<file path="src/rtl/mult_ctrl_pkg.sv">
// Shared widths, step counts and FSM state encoding for the sequential multiplier.
package mult_ctrl_pkg;

    localparam int OP_W      = 4;
    localparam int PROD_W    = 8;
    localparam int BCD_W     = 12;
    localparam int MUL_STEPS = 4;
    localparam int DAB_STEPS = 8;

    // Last value of the step counter in each iterative phase
    localparam logic [2:0] MUL_LAST = 3'(MUL_STEPS - 1);
    localparam logic [2:0] DAB_LAST = 3'(DAB_STEPS - 1);

    typedef enum logic [1:0] {
        IDLE,
        MUL,
        DAB,
        DONE
    } state_t;

endpackage

</file>
<file path="src/rtl/mult_seq_ctrl_if.sv">
// Request/result bundle of the sequential multiplier; slave is the controller side.
interface mult_seq_ctrl_if;
    import mult_ctrl_pkg::*;

    logic              start;
    logic [OP_W-1:0]   A1;
    logic [OP_W-1:0]   A2;
    logic              busy;
    logic              done;
    logic [PROD_W-1:0] product;
    logic [BCD_W-1:0]  BCD;
    logic [6:0]        Seg1;
    logic [6:0]        Seg2;
    logic [6:0]        Seg3;

    modport master (
        output start, A1, A2,
        input  busy, done, product, BCD, Seg1, Seg2, Seg3
    );

    modport slave (
        input  start, A1, A2,
        output busy, done, product, BCD, Seg1, Seg2, Seg3
    );

endinterface

</file>
<file path="src/rtl/BCD7Segments.sv">
// Seven-segment decoder for one BCD digit; bit order {a,b,c,d,e,f,g}, active high, blank above 9.
module BCD7Segments (
    input  logic [3:0] i_bcd,
    output logic [6:0] o_seg
);

    // Digit-to-segment lookup
    always_comb begin
        o_seg = 7'b0000000;
        case (i_bcd)
            4'd0: o_seg = 7'b1111110;
            4'd1: o_seg = 7'b0110000;
            4'd2: o_seg = 7'b1101101;
            4'd3: o_seg = 7'b1111001;
            4'd4: o_seg = 7'b0110011;
            4'd5: o_seg = 7'b1011011;
            4'd6: o_seg = 7'b1011111;
            4'd7: o_seg = 7'b1110000;
            4'd8: o_seg = 7'b1111111;
            4'd9: o_seg = 7'b1111011;
            default: o_seg = 7'b0000000;
        endcase
    end

endmodule

</file>
<file path="src/rtl/mult_seq_ctrl_dabble_step.sv">
// One double-dabble iteration on {dab, bin}: add 3 to every BCD nibble >= 5, then shift left.
module dabble_step
    import mult_ctrl_pkg::*;
(
    input  logic [BCD_W+PROD_W-1:0] i_pair,
    output logic [BCD_W+PROD_W-1:0] o_pair
);

    logic [BCD_W+PROD_W-1:0] w_adj;

    // Nibble correction followed by the one-bit shift
    always_comb begin
        w_adj = i_pair;
        for (int unsigned i = 0; i < 3; i++) begin
            if (w_adj[PROD_W + 4*i +: 4] >= 4'd5)
                w_adj[PROD_W + 4*i +: 4] = w_adj[PROD_W + 4*i +: 4] + 4'd3;
        end
        o_pair = {w_adj[BCD_W+PROD_W-2:0], 1'b0};
    end

endmodule

</file>
<file path="src/rtl/mult_seq_ctrl.sv">
// Sequential 4x4 multiplier: shift-and-add product, double-dabble BCD, seven-segment decode.
module mult_seq_ctrl
    import mult_ctrl_pkg::*;
(
    input  logic            clk,
    input  logic            rst,
    mult_seq_ctrl_if.slave  bus
);

    state_t                  r_state;
    state_t                  w_next;
    logic [2:0]              r_cnt;
    logic [PROD_W-1:0]       r_a_sh;
    logic [OP_W-1:0]         r_b_sh;
    logic [PROD_W-1:0]       r_acc;
    logic [PROD_W-1:0]       r_bin;
    logic [BCD_W-1:0]        r_dab;
    logic [PROD_W-1:0]       r_product;
    logic [BCD_W-1:0]        r_bcd;
    logic [PROD_W-1:0]       w_acc_next;
    logic [BCD_W+PROD_W-1:0] w_dab_pair;

    assign w_acc_next = r_b_sh[0] ? (r_acc + r_a_sh) : r_acc;

    dabble_step u_dabble (
        .i_pair (  {r_dab, r_bin}),
        .o_pair (w_dab_pair)
    );

    // State register
    always_ff @(posedge clk) begin
        if (rst) r_state <= IDLE;
        else     r_state <= w_next;
    end

    // Next-state selection
    always_comb begin
        w_next = r_state;
        case (r_state)
            IDLE:    if (bus.start) w_next = MUL;
            MUL:     if (r_cnt == MUL_LAST) w_next = DAB;
            DAB:     if (r_cnt == DAB_LAST) w_next = DONE;
            DONE:    w_next = IDLE;
            default: w_next = IDLE;
        endcase
    end

    // Status outputs decoded from the current state
    always_comb begin
        bus.busy = (r_state != IDLE);
        bus.done = (r_state == DONE);
    end

    // Operand capture, multiply/dabble iterations and result registers
    always_ff @(posedge clk) begin
        if (rst) begin
            r_cnt     <= '0;
            r_a_sh    <= '0;
            r_b_sh    <= '0;
            r_acc     <= '0;
            r_bin     <= '0;
            r_dab     <= '0;
            r_product <= '0;
            r_bcd     <= '0;
        end else begin
            case (r_state)
                IDLE: begin
                    if (bus.start) begin
                        r_a_sh <= {4'b0000, bus.A1};
                        r_b_sh <= bus.A2;
                        r_acc  <= '0;
                        r_cnt  <= '0;
                    end
                end
                MUL: begin
                    r_acc  <= w_acc_next;
                    r_a_sh <= r_a_sh << 1;
                    r_b_sh <= r_b_sh >> 1;
                    if (r_cnt == MUL_LAST) begin
                        // bin takes the post-add value of the last step
                        r_bin <= w_acc_next;
                        r_dab <= '0;
                        r_cnt <= '0;
                    end else begin
                        r_cnt <= r_cnt + 3'd1;
                    end
                end
                DAB: begin
                    {r_dab, r_bin} <= w_dab_pair;
                    if (r_cnt == DAB_LAST) begin
                        // acc is untouched during DAB and still holds the binary product
                        r_product <= r_acc;
                        r_bcd     <= w_dab_pair[BCD_W+PROD_W-1:PROD_W];
                        r_cnt     <= '0;
                    end else begin
                        r_cnt <= r_cnt + 3'd1;
                    end
                end
                default: ;
            endcase
        end
    end

    assign bus.product = r_product;
    assign bus.BCD     = r_bcd;

    BCD7Segments u_seg1 (.i_bcd(r_bcd[11:8]), .o_seg(bus.Seg1));
    BCD7Segments u_seg2 (.i_bcd(r_bcd[7:4]),  .o_seg(bus.Seg2));
    BCD7Segments u_seg3 (.i_bcd(r_bcd[3:0]),  .o_seg(bus.Seg3));

endmodule

</file>
<file path="src/flat_wrapper.sv">
// flat-port wrapper written by rule: the top's interface ports become plain ports
module mult_seq_ctrl_flat import mult_ctrl_pkg::*;
  (clk, rst, bus_start, bus_A1, bus_A2, bus_busy, bus_done, bus_product, bus_BCD, bus_Seg1, bus_Seg2, bus_Seg3);
  mult_seq_ctrl_if bus_i ();
  input  logic clk;
  input  logic rst;
  input wire logic [$bits(bus_i.start)-1:0] bus_start;
  input wire logic [$bits(bus_i.A1)-1:0] bus_A1;
  input wire logic [$bits(bus_i.A2)-1:0] bus_A2;
  output wire logic [$bits(bus_i.busy)-1:0] bus_busy;
  output wire logic [$bits(bus_i.done)-1:0] bus_done;
  output wire logic [$bits(bus_i.product)-1:0] bus_product;
  output wire logic [$bits(bus_i.BCD)-1:0] bus_BCD;
  output wire logic [$bits(bus_i.Seg1)-1:0] bus_Seg1;
  output wire logic [$bits(bus_i.Seg2)-1:0] bus_Seg2;
  output wire logic [$bits(bus_i.Seg3)-1:0] bus_Seg3;
  assign bus_i.start = bus_start;
  assign bus_i.A1 = bus_A1;
  assign bus_i.A2 = bus_A2;
  assign bus_busy = bus_i.busy;
  assign bus_done = bus_i.done;
  assign bus_product = bus_i.product;
  assign bus_BCD = bus_i.BCD;
  assign bus_Seg1 = bus_i.Seg1;
  assign bus_Seg2 = bus_i.Seg2;
  assign bus_Seg3 = bus_i.Seg3;
  mult_seq_ctrl u_core (.clk(clk), .rst(rst), .bus(bus_i));
endmodule
</file>
<file path="config.mk">
export PLATFORM = asap7
export DESIGN_NAME = mult_seq_ctrl_flat
export DESIGN_NICKNAME = d
export VERILOG_FILES = /design/src/rtl/mult_ctrl_pkg.sv /design/src/rtl/mult_seq_ctrl_if.sv /design/src/rtl/BCD7Segments.sv /design/src/rtl/mult_seq_ctrl_dabble_step.sv /design/src/rtl/mult_seq_ctrl.sv /design/src/flat_wrapper.sv
export SDC_FILE = /design/constraint.sdc
export NUM_CORES = 1
export LEC_CHECK = 0
export BUFFER_PORTS_ARGS = -buffer_cell BUFx3_ASAP7_75t_R
export CORE_MARGIN = 1.5
export CORE_UTILIZATION = 42
export CORNER = WC
export DETAILED_ROUTE_END_ITERATION = 16
export PLACE_DENSITY = 0.65
export SYNTH_ARGS = -nofsm -noshare
export SYNTH_HDL_FRONTEND = slang
export SYNTH_SLANG_ARGS = --single-unit
</file>
<file path="constraint.sdc">
# times in ps, capacitances in fF
create_clock -name clk -period 1250 [get_ports clk]
set_clock_uncertainty 5 [all_clocks]
set_input_delay 250 -clock clk [delete_from_list [all_inputs] [get_ports clk]]
set_output_delay 250 -clock clk [all_outputs]
set_load 5 [all_outputs]
</file>
==> summary by stage, run 1 <==
Status
The run finished with clean final reports.

Global route
Entering global routing, the biggest net connects 33 pins. The via count of the first global-routing pass was ~4.3k. The wire length of the first global-routing pass is approximately 2000 um. For this run, the total global-route usage over all layers was measured as under 10%. The sum of overflow across all layers after global routing is 0.

Place
In this run the cell area measured after placement is between 70 and 80 um2. Port buffering added 53 buffers. At the end of routability-driven placement, the weighted congestion stood at roughly 0.52. The wire-length estimate of the detail-placed layout is 870 um.

Floorplan
The floorplan die height is ~16 um. The core region is 164 um2. The floorplan die area is 255 um2. The count of pins on the block boundary is 54.

In this run the horizontal extent of the chip is between 15 and 20 um. Row generation in the floorplan step produced 47 rows. The initial cell density of the core is 43.0%.

Job
Max-cap violations in this run came to 0.

Worst hold path
In this run the most critical hold path is launched from u_core.r_bin[1]. The tightest min-delay check is of the register to register type. Along the worst hold path, the cell count comes to 1.

The path with the worst hold slack has its endpoint at u_core.r_bin[1].

Final layout
The antenna diode count is 0. The commonest non-fill, non-tap cell in the layout is DFFHQNx1. At the end of the flow, the number of nets in the layout was 579. The post-route standard cell area excluding fillers is between 70 and 80 um2.

The filler cells instantiated in the layout total between 800 and 900. In the layout the commonest cells are DFFHQNx1 (86), INVx1 (69), BUFx3 (53), NAND2x1 (45), OA211x2 (40). The post-route netlist has 39.9% of its cells at a drive strength greater than 1. The share of the core filled with cells is approximately 46%. The growth of design area from synthesis to finish is 6.63%.

Drt
The detail-routed via count per cell is roughly 6.7. Dividing the detail-routed wire length by the instance count gives approximately 1.8 um. Detailed routing inserted a total of about 4.5k vias. The total iterations of the first detailed-routing run is 2. Summed over all layers, the routed wires come to 1210 um. The count of nets left with antenna violations once routing finished came out at 0. The iteration-0 DRC count of the detailed router is about 120.

After detailed routing, the number of remaining DRC violations is 0.

CTS
The clock slew seen by the registers of the worst setup and hold paths is roughly 44 ps. The clock tree from TritonCTS is done. The total number of clock tree sinks is 86.

After clock tree synthesis, the setup repair step added 0 buffers. The clock insertion delay at the later pin of the skew report is approximately 100 ps. The number of H-tree levels is 3. The buffer depth of the longest clock path is 2. The post-cts repair resize count is 0. The root buffer cell is BUFx4. After clock tree synthesis, the flow added hold-fix buffers numbering 0. The number of clock buffers added by TritonCTS is 9.

STA
In this run the tightest slew margin relative to its limit is 39.3%. At the pin with the least slew margin, the transition time is 194 ps. The worst hold margin is about 79 ps.

The number of endpoints failing setup at the final stage is 0. Setup repair after global routing left no endpoint under its margin. The final hold violation count came to 0. The max-slew violation count is 0. Static timing analysis puts the maximum clock frequency at between 1000 and 1500 MHz. The minimum clock period after layout is roughly 680 ps.

After layout, the worst path uses a little over half of the clock period. For the final routed database, the setup TNS stands at 0 ps.

Synthesis
The cell area that synthesis handed to floorplanning was slightly above 70 um2. The gate count of the mapped netlist is approximately 560. Of all flip-flops after synthesis, the portion carrying an async set or reset was 0%.

In this run, synthesis produced a sequential element count of between 80 and 90. The fraction of the yosys area taken by sequential cells is 35.4%. The average instance in the mapped netlist occupies between 0.1 and 0.15 um2. The count of different cell masters after synthesis is between 40 and 50. The count of yosys warnings during synthesis is 1. In the synthesized netlist the dominant register cell turns out to be DFFHQNx1. The net count after synthesis is 570.

Power
The maximum vdd drop is between 0.0006 and 0.0007 V. Dividing total power by cell area gives a power density of 1710 mW/mm2. The total design power is 129 uW. The static power due to leakage is between 1000 and 1500 nW.

Critical path
The worst register-to-register path has a depth of 8. STA classifies the critical path startpoint as a primary input. The most common cell type on the critical path is OA211x2. The data arrival time of the worst path is a little under 800 ps.

The category of the most critical setup path is primary input to register. The data required time at the worst endpoint is ~1300 ps. The delay of the slowest cell on the worst path is about 120 ps. The worst setup path is captured at a register. The worst path buffer plus inverter count is 3. The standard cell with the maximum stage delay on the critical path is OA211x2.

Walking the worst path, the cells encountered are BUFx3 > INVx1 > BUFx2 > OA211x2 > OR4x1 > OA211x2. The capturing point of the worst reg2reg path is u_core.u_seg2.o_seg[0]. In this run the worst path has a maximum fanout of 32. The startpoint identified for the worst register-to-register timing path is u_core.r_cnt[0]. The worst register-to-register path has a setup slack of 630 ps. The cell class contributing the biggest share of worst-path delay is buffers and inverters.
-- synth_stat cells (all sizes together), types with 2 or more instances --
cell    count  area (um2)
XNOR2      15        2.42
NOR3        2       0.321
AO21       27        2.36
AO22        2       0.262
DFFHQN     86        25.1
AO32        8       0.933
AND4        8       0.816
AND2       30        2.62
OR2        14        1.31
OR4         3       0.306
XOR2        2       0.321
INV        80        3.79
MAJ         4       0.525
BUF        60        5.02
AOI221      2       0.408
OA211      40        4.67
OA31        6        1.31
OAI22      10        1.46
AND3       11       0.962
NAND3       4       0.642
OA21       24        2.45
OAI21      10        1.17
OR5         2       0.233
AOI211     10        1.75
AOI21       8       0.933
AO211       2       0.467
NAND2      45        3.94
NOR2       18        1.57
OR3        19        1.71
-- where the power goes --
part	leakage [nW]	internal (mW)	switching, mW
clock	30.2	0.0155	0.0250
combinational	766	0.00796	0.00983
sequential	235	0.0669	0.00316
-- state kept, by name, summed over array words and instances, names as in the netlist --
name	flops
u_core.r_bin	8
u_core.bus.BCD	12
u_core.u_seg2.o_seg	7
u_core.r_dab	12
u_core.u_seg1.o_seg	7
u_core.u_seg3.o_seg	7
u_core.r_acc	8
u_core.r_a_sh	8
u_core.bus.product	8
u_core.r_b_sh	4
u_core.r_state	2
u_core.r_cnt	3
-- cells by family after synthesis --
logic type | after synthesis | synth area share (%)
simple gates | 156 | 20.4
buf+inv | 140 | 12.4
compound gates | 154 | 26.9
flops | 86 | 35.4
fa+ha+maj | 5 | 1.03
xor+xnor | 17 | 3.87
-- layout make-up --
class / instances / area (um2) / share of cell area (%)
tap: 94 / 2.74 / 3.63
clock buffer: 10 / 1.12 / 1.49
clock inverter: 6 / 0.846 / 1.12
multi-input combinational: 332 / 36.9 / 48.9
timing repair buffer: 58 / 5.00 / 6.62
sequential: 86 / 25.1 / 33.2
inverter: 80 / 3.79 / 5.02
-- routing by layer --
| layer | global-route usage [%] | routed length, um |
|---|---|---|
| M4 | 2.08 | 81 |
| M7 | 0 | 0 |
| M5 | 1.50 | 24 |
| M2 | 12.6 | 509 |
| M3 | 11.5 | 590 |
| M6 | 0 | 0 |
-- worst max path at each step --
stage,from,end,cells after the start
after floorplan,rst,u_core.u_seg1.o_seg[0],6
after global placement,rst,u_core.u_seg1.o_seg[3],6
after detailed placement,rst,u_core.u_seg1.o_seg[3],6
after CTS,rst,u_core.u_seg1.o_seg[3],6
after global routing,rst,u_core.u_seg1.o_seg[3],6
final,rst,u_core.u_seg1.o_seg[3],6
-- metrics by stage --
| stage | setup slack, ps | cells |
|---|---|---|
| after floorplan | 731 | 558 |
| after global placement | 475 | 650 |
| after detailed placement | 468 | 650 |
| after CTS | 575 | 666 |
| after global routing | 556 | 666 |
| final | 570 | 666 |
(Power assumes the default switching activity.)
==> run 2: changes to the inputs <==
Settings changed: PLACE_DENSITY 0.65 to 0.67.
Clock period 1250 ps to 610 ps, I/O delays scaled along.
==> run 2 against run 1 <==
Compared with the run above:
- clock-buffer cell count grew 3
- cell area grew 0.85%
- combinational power grew 110%
- non-clock buffer count grew 7
- largest power group unchanged
==> summary by stage, run 2 (same netlist as run 1, synthesis figures left out) <==
Status
The run finished with clean final reports.

Place
In this run the tool buffered the top-level ports with 53 buffer cells. Summed over all nets, the half-perimeter wirelength after detailed placement is around 890 um. The final weighted congestion in routability-driven placement is 0.543.

Drt
The detail-routed via count per cell is roughly 7. The total iterations of the first detailed-routing run is 4. After detailed routing, the number of remaining DRC violations is 0. The top routing layer in use is M5. The routed layout has approximately 4.6k vias.

The iteration-0 DRC count of the detailed router is roughly 120. The routed design uses between 500 and 600 um of M3 wire. The routed design has ~1200 um of wire. The count of nets left with antenna violations after detail routing is 0. In the final routing, the length of wire on M2 measures approximately 510 um. The average detailed-routed wire length per instance is between 1.5 and 2 um. The routed design uses roughly 70 um of M4 wire.

Floorplan
between 50 and 60 I/O pins were placed. After floorplanning, the core was divided into 47 placement rows. The die is 16.0 um tall. The floorplan die width is around 16 um. The initial cell density of the core is 43.0%. The die covers about 260 um2.

The placeable core area is 164 um2.

Critical path
The startpoint type of the worst setup path is a register. In this run the worst path has a maximum fanout of 9. The category of the most critical setup path is register to register.

STA puts the critical path data arrival time at approximately 630 ps. Data on the critical path is required at its endpoint by approximately 700 ps. The capturing element type of the critical path is a register.

STA
Setup violations remaining at the end of the flow were counted as 0. Setup repair after global routing left no endpoint under its margin. Timing would allow up to about 1800 MHz. In this run the tightest slew margin relative to its limit is between 40% and 50%. The measured slew at the worst slew-check pin is about 180 ps. The sum of negative setup slack is 0 ps. The final hold violation count is 0. The max-slew violation count is 0. After layout, the minimum clock period comes to approximately 540 ps.

The ratio of final minimum period to clock period is around nine tenths.

CTS
In this run the clock root is driven by a BUFx4. Clock latency on the worst-skew pair, taken at its later pin, is 96 ps. The number of H-tree levels is 3. Hold repair after CTS inserted 0 buffers. Post-CTS timing repair inserted 0 buffers for setup. The post-cts repair resize count is 0. The total number of clock tree sinks is 86.

In this run, CTS created clock tree buffers numbering 9. After clock tree synthesis, the clock-pin slew on the worst setup and hold paths is between 30 and 40 ps. TritonCTS built the clock tree.

The buffer depth of the longest clock path is 2.

Final layout
Fill cells in the final layout number about 820. Leaving out fill and tap cells, the most frequent cells in the layout are DFFHQNx1 (86), INVx1 (69), BUFx3 (54), NAND2x1 (45), OA211x2 (40). The layout cell share with drive strength beyond 1 is between 40% and 50%. The net count of the finished layout is 586.

The commonest non-fill, non-tap cell in the layout is DFFHQNx1. The antenna diode count is 0. The growth of design area from synthesis to finish is 7.54%.

Power
For this design the static power due to leakage is roughly 1000 nW. The total design power is ~270 uW. The maximum vdd drop is 0.00127 V.

The ratio of total power to cell area is 3610 mW/mm2.

Global route
The first global-routing pass estimated ~2000 um of wire. The via count of the first global-routing pass was about 4.2k. The overall fraction of global-route tracks in use is 5.73%. The largest net degree at the start of global routing is 27. After global routing the overflow that remains totals 0.

Job
Across the run, the number of max-cap violations was 0.

Worst hold path
The class of the most critical hold timing path is primary input to register.
[run 2: cell count changes in the layout (fill, tap and decap cells not counted), sizes merged]
cell	change
INV	-2
CKINVDC	-1
BUF	+10
[run 2: critical path, stage by stage (launching register included)]
cell,delay [ps]
DFFHQNx1,115
NOR2x1,50
AND4x1,92
BUFx2,65
AND3x1,52
OR3x1,51
INVx3,28
AO21x1,35
AO32x1,44
[run 2: worst paths after layout]
path / cells past startpoint / end / slack [ps] / startpoint
worst max-delay path: 8 / u_core.u_seg2.o_seg[6] / 68 / u_core.r_cnt[1]
worst min-delay path: 2 / u_core.r_dab[11] / 62 / rst
worst min register to register: 1 / u_core.r_b_sh[2] / 80 / u_core.r_b_sh[2]
worst max register to register: 8 / u_core.u_seg2.o_seg[6] / 68 / u_core.r_cnt[1]
[run 2: area by class of cell]
class                           instances  area, um2  share of cell area, %
Tap cell                               94       2.74                   3.60
Clock inverter                          3      0.248                  0.326
Sequential cell                        86       25.1                   32.9
Inverter                               80       3.79                   4.98
Multi-Input combinational cell        332       36.9                   48.5
Clock buffer                           13       1.84                   2.41
Timing Repair Buffer                   65       5.53                   7.26
[run 2: per-layer routing]
layer	vias up	track usage, %
M7	-	0
M2	2476	13.0
M4	27	1.84
M3	188	11.4
M6	0	0
M5	0	1.54
M1	1888	-
[run 2: where the power goes]
group / switching, mW / total [mW] / internal (mW)
sequential: 0.00479 / 0.142 / 0.137
clock: 0.0453 / 0.0929 / 0.0475
combinational: 0.0221 / 0.0397 / 0.0168
total: 0.0722 / 0.275 / 0.202
[run 2: metrics by stage]
stage	cells	hold WS, ps	cell area [um2]	utilization (%)	worst slack, ps
after floorplan	558	76.0	70.8	-	100
after global placement	657	79.2	74.1	45.0	92.0
after detailed placement	657	79.4	74.1	45.0	79.1
after CTS	673	58.4	76.1	46.3	72.0
after global routing	673	57.4	76.1	46.3	50.4
final	673	61.7	76.1	46.3	68.5
==> run 3: changes to the inputs <==
Settings changed: PLACE_DENSITY 0.67 to 0.65.
Clock period 610 ps to 650 ps, I/O delays scaled along.
==> run 3 against run 2 <==
Compared with the run above:
- cell count shrank 0.59%
- combinational power shrank 7.3%
- non-clock buffer count shrank 4
- global-route usage is essentially flat
- routed wire length shrank 0.99%
- clock-buffer cell count is the same
- critical path depth shrank 1
- maximum frequency shrank 5.9%
- critical path type unchanged
- register-to-register slack gained 6 ps
- setup slack gained 6.3 ps
- critical endpoint is now u_core.u_seg2.o_seg[0]
- sequential share of layout area shrank 0.11 points
- flip-flop and latch count is the same
==> summary by stage, run 3 (same netlist as run 1, synthesis figures left out) <==
Place
The final weighted congestion in routability-driven placement is around 0.52. The total cell area at the placement stage is between 70 and 80 um2. The detailed placer's ending HPWL is 880 um.

The pre-CTS setup slack is roughly 83 ps. Port buffering added between 50 and 60 buffers.

STA
In the post-route analysis, the smallest setup slack over all paths is approximately 75 ps. Setup violations remaining at the end of the flow were counted as 0. In this run the tightest slew margin relative to its limit is a little over two fifths.

The final hold violation count was 0. The minimum clock period after layout is around 580 ps. For the pin with the worst max-slew slack, the measured transition is 181 ps. The sum of negative setup slack is 0 ps. Setup repair after global routing left no endpoint under its margin. After layout, the worst path uses about 88% of the clock period.

The fmax is approximately 1700 MHz. The max-slew violation count was 0.

Global route
The first global-routing pass estimated about 2000 um of wire. Global routing consumed, on the M4 layer, 2.05% of the routing resources. Entering global routing, the biggest net connects 27 pins. Across every metal layer, demand over resource in global routing totals between 5 and 6%. The via count of the first global-routing pass is between 4k and 5k. The M2 usage in global routing is approximately an eighth. The sum of overflow across all layers after global routing is 0. The M3 global-route usage is 11.7%.

The layer carrying the most global-route usage is M2.

Final layout
The final layout contains 582 nets. In the final layout, the share of cells above drive strength 1 is 40.2%. The antenna diode count is 0.

The post-route standard cell area excluding fillers is around 76 um2. Compared with the post-synthesis result, the final layout area differs by 7.89%. Leaving out fill and tap cells, the most frequent cells in the layout are DFFHQNx1 (86), INVx1 (69), BUFx3 (53), NAND2x1 (45), OA211x2 (40). The commonest non-fill, non-tap cell in the layout is DFFHQNx1.

Floorplan
The row count is 47. From bottom edge to top edge, the die measures between 15 and 20 um. The initial cell density of the core is between 40 and 50%. The placeable core area is 164 um2. 54 I/O pins were placed. The floorplan die width is between 15 and 20 um. The floorplan die area is 255 um2.

Critical path
The standard cell with the maximum stage delay on the critical path is DFFHQNx1. The delay of the slowest cell on the worst path is 126 ps. The critical path is of the register to register type. The biggest fanout along the worst timing path is 15. STA classifies the critical path startpoint as a register. STA puts the critical path data arrival time at 646 ps. STA classifies the critical path endpoint as a register. The data required time at the worst endpoint is slightly above 700 ps. The critical path goes through NOR2x1 > AND4x1 > OA211x2 > OR3x1 > INVx4 > XNOR2x2 > OA21x2.

Job
The number of max-capacitance violations reported is 0.

CTS
The clock slew seen by the registers of the worst setup and hold paths is 42 ps. The number of H-tree levels is 3. The root buffer cell is BUFx4. The post-cts repair resize count is 0. For this design, the CTS-stage hold fixing added 0 buffers. Clock tree synthesis inserted a total of 9 buffers.

The total number of clock tree sinks is 86. TritonCTS built the clock tree. The setup fix buffers added after clock tree synthesis is 0.

For the worst-skew pair, the clock arrives at the later sink with an insertion delay of 97 ps. The clock passes through at most 2 buffers.

Power
Dividing total power by cell area gives a power density of about 3600 mW/mm2. The maximum vdd drop is around 0.0012 V. In this run the static leakage power is 1060 nW.

Drt
The first routing iteration left 83 violations. The total iterations of the first detailed-routing run is 3. Dividing the detail-routed wire length by the instance count gives about 1.8 um. The count of nets left with antenna violations after detail routing is 0. After detailed routing, the number of remaining DRC violations is 0. For this block, the routed nets add up to ~1200 um of wire. The routed layout has 4527 vias. Using the TritonRoute via totals, the vias-per-cell ratio works out to between 6 and 7.

Status
The flow ran to the end, and the final reports show no timing, DRC or antenna violations.

Worst hold path
The min-delay analysis places its worst path in the category primary input to register.
## run 3: cell type report
class / instances / area (um2)
well taps: 94 / 2.74
clock buffers: 13 / 2.35
repair buffers: 61 / 5.22
multi-input cells: 332 / 36.9
clock inverters: 3 / 0.292
fillers: 837 / 88.1
flip-flops and latches: 86 / 25.1
inverters: 80 / 3.79
## run 3: report_power, final
part	internal [mW]	switching, mW	total (mW)
registers	0.129	0.00466	0.134
clock network	0.0601	0.0450	0.105
logic	0.0156	0.0204	0.0368
total	0.204	0.0701	0.276
## run 3: layer usage
metal | vias up | wire length, um
M7 | - | 0
M6 | 0 | 0
M5 | 0 | 22
M4 | 30 | 72
M3 | 154 | 594
M2 | 2463 | 506
M1 | 1880 | -
## run 3: per-stage QoR
step                      util, %  power, mW  cells  hold WS (ps)
final                        46.4      0.276    669          65.3
after global routing         46.4      0.283    669          62.5
after CTS                    46.4      0.277    669          63.1
after detailed placement     44.8      0.176    653          78.7
after global placement       44.8      0.175    653          78.4
after floorplan                 -      0.172    558          76.0
## run 3: final timing paths
kind / startpoint / to / slack (ps) / depth (start not counted)
worst max-delay path: u_core.r_cnt[0] / u_core.u_seg2.o_seg[0] / 75 / 7
worst min-delay path: rst / u_core.r_dab[11] / 65 / 2
worst max register to register: u_core.r_cnt[0] / u_core.u_seg2.o_seg[0] / 75 / 7
worst min register to register: u_core.r_b_sh[1] / u_core.r_b_sh[1] / 78 / 1
## run 3: worst max-delay path, delay by kind of cell (launching register included)
kind / cells / cell delay [ps]
AO/OA/AOI/OAI: 2 / 122
flip-flops: 1 / 126
XOR/XNOR: 1 / 37
AND/OR/NAND/NOR: 3 / 231
buffers and inverters: 1 / 29
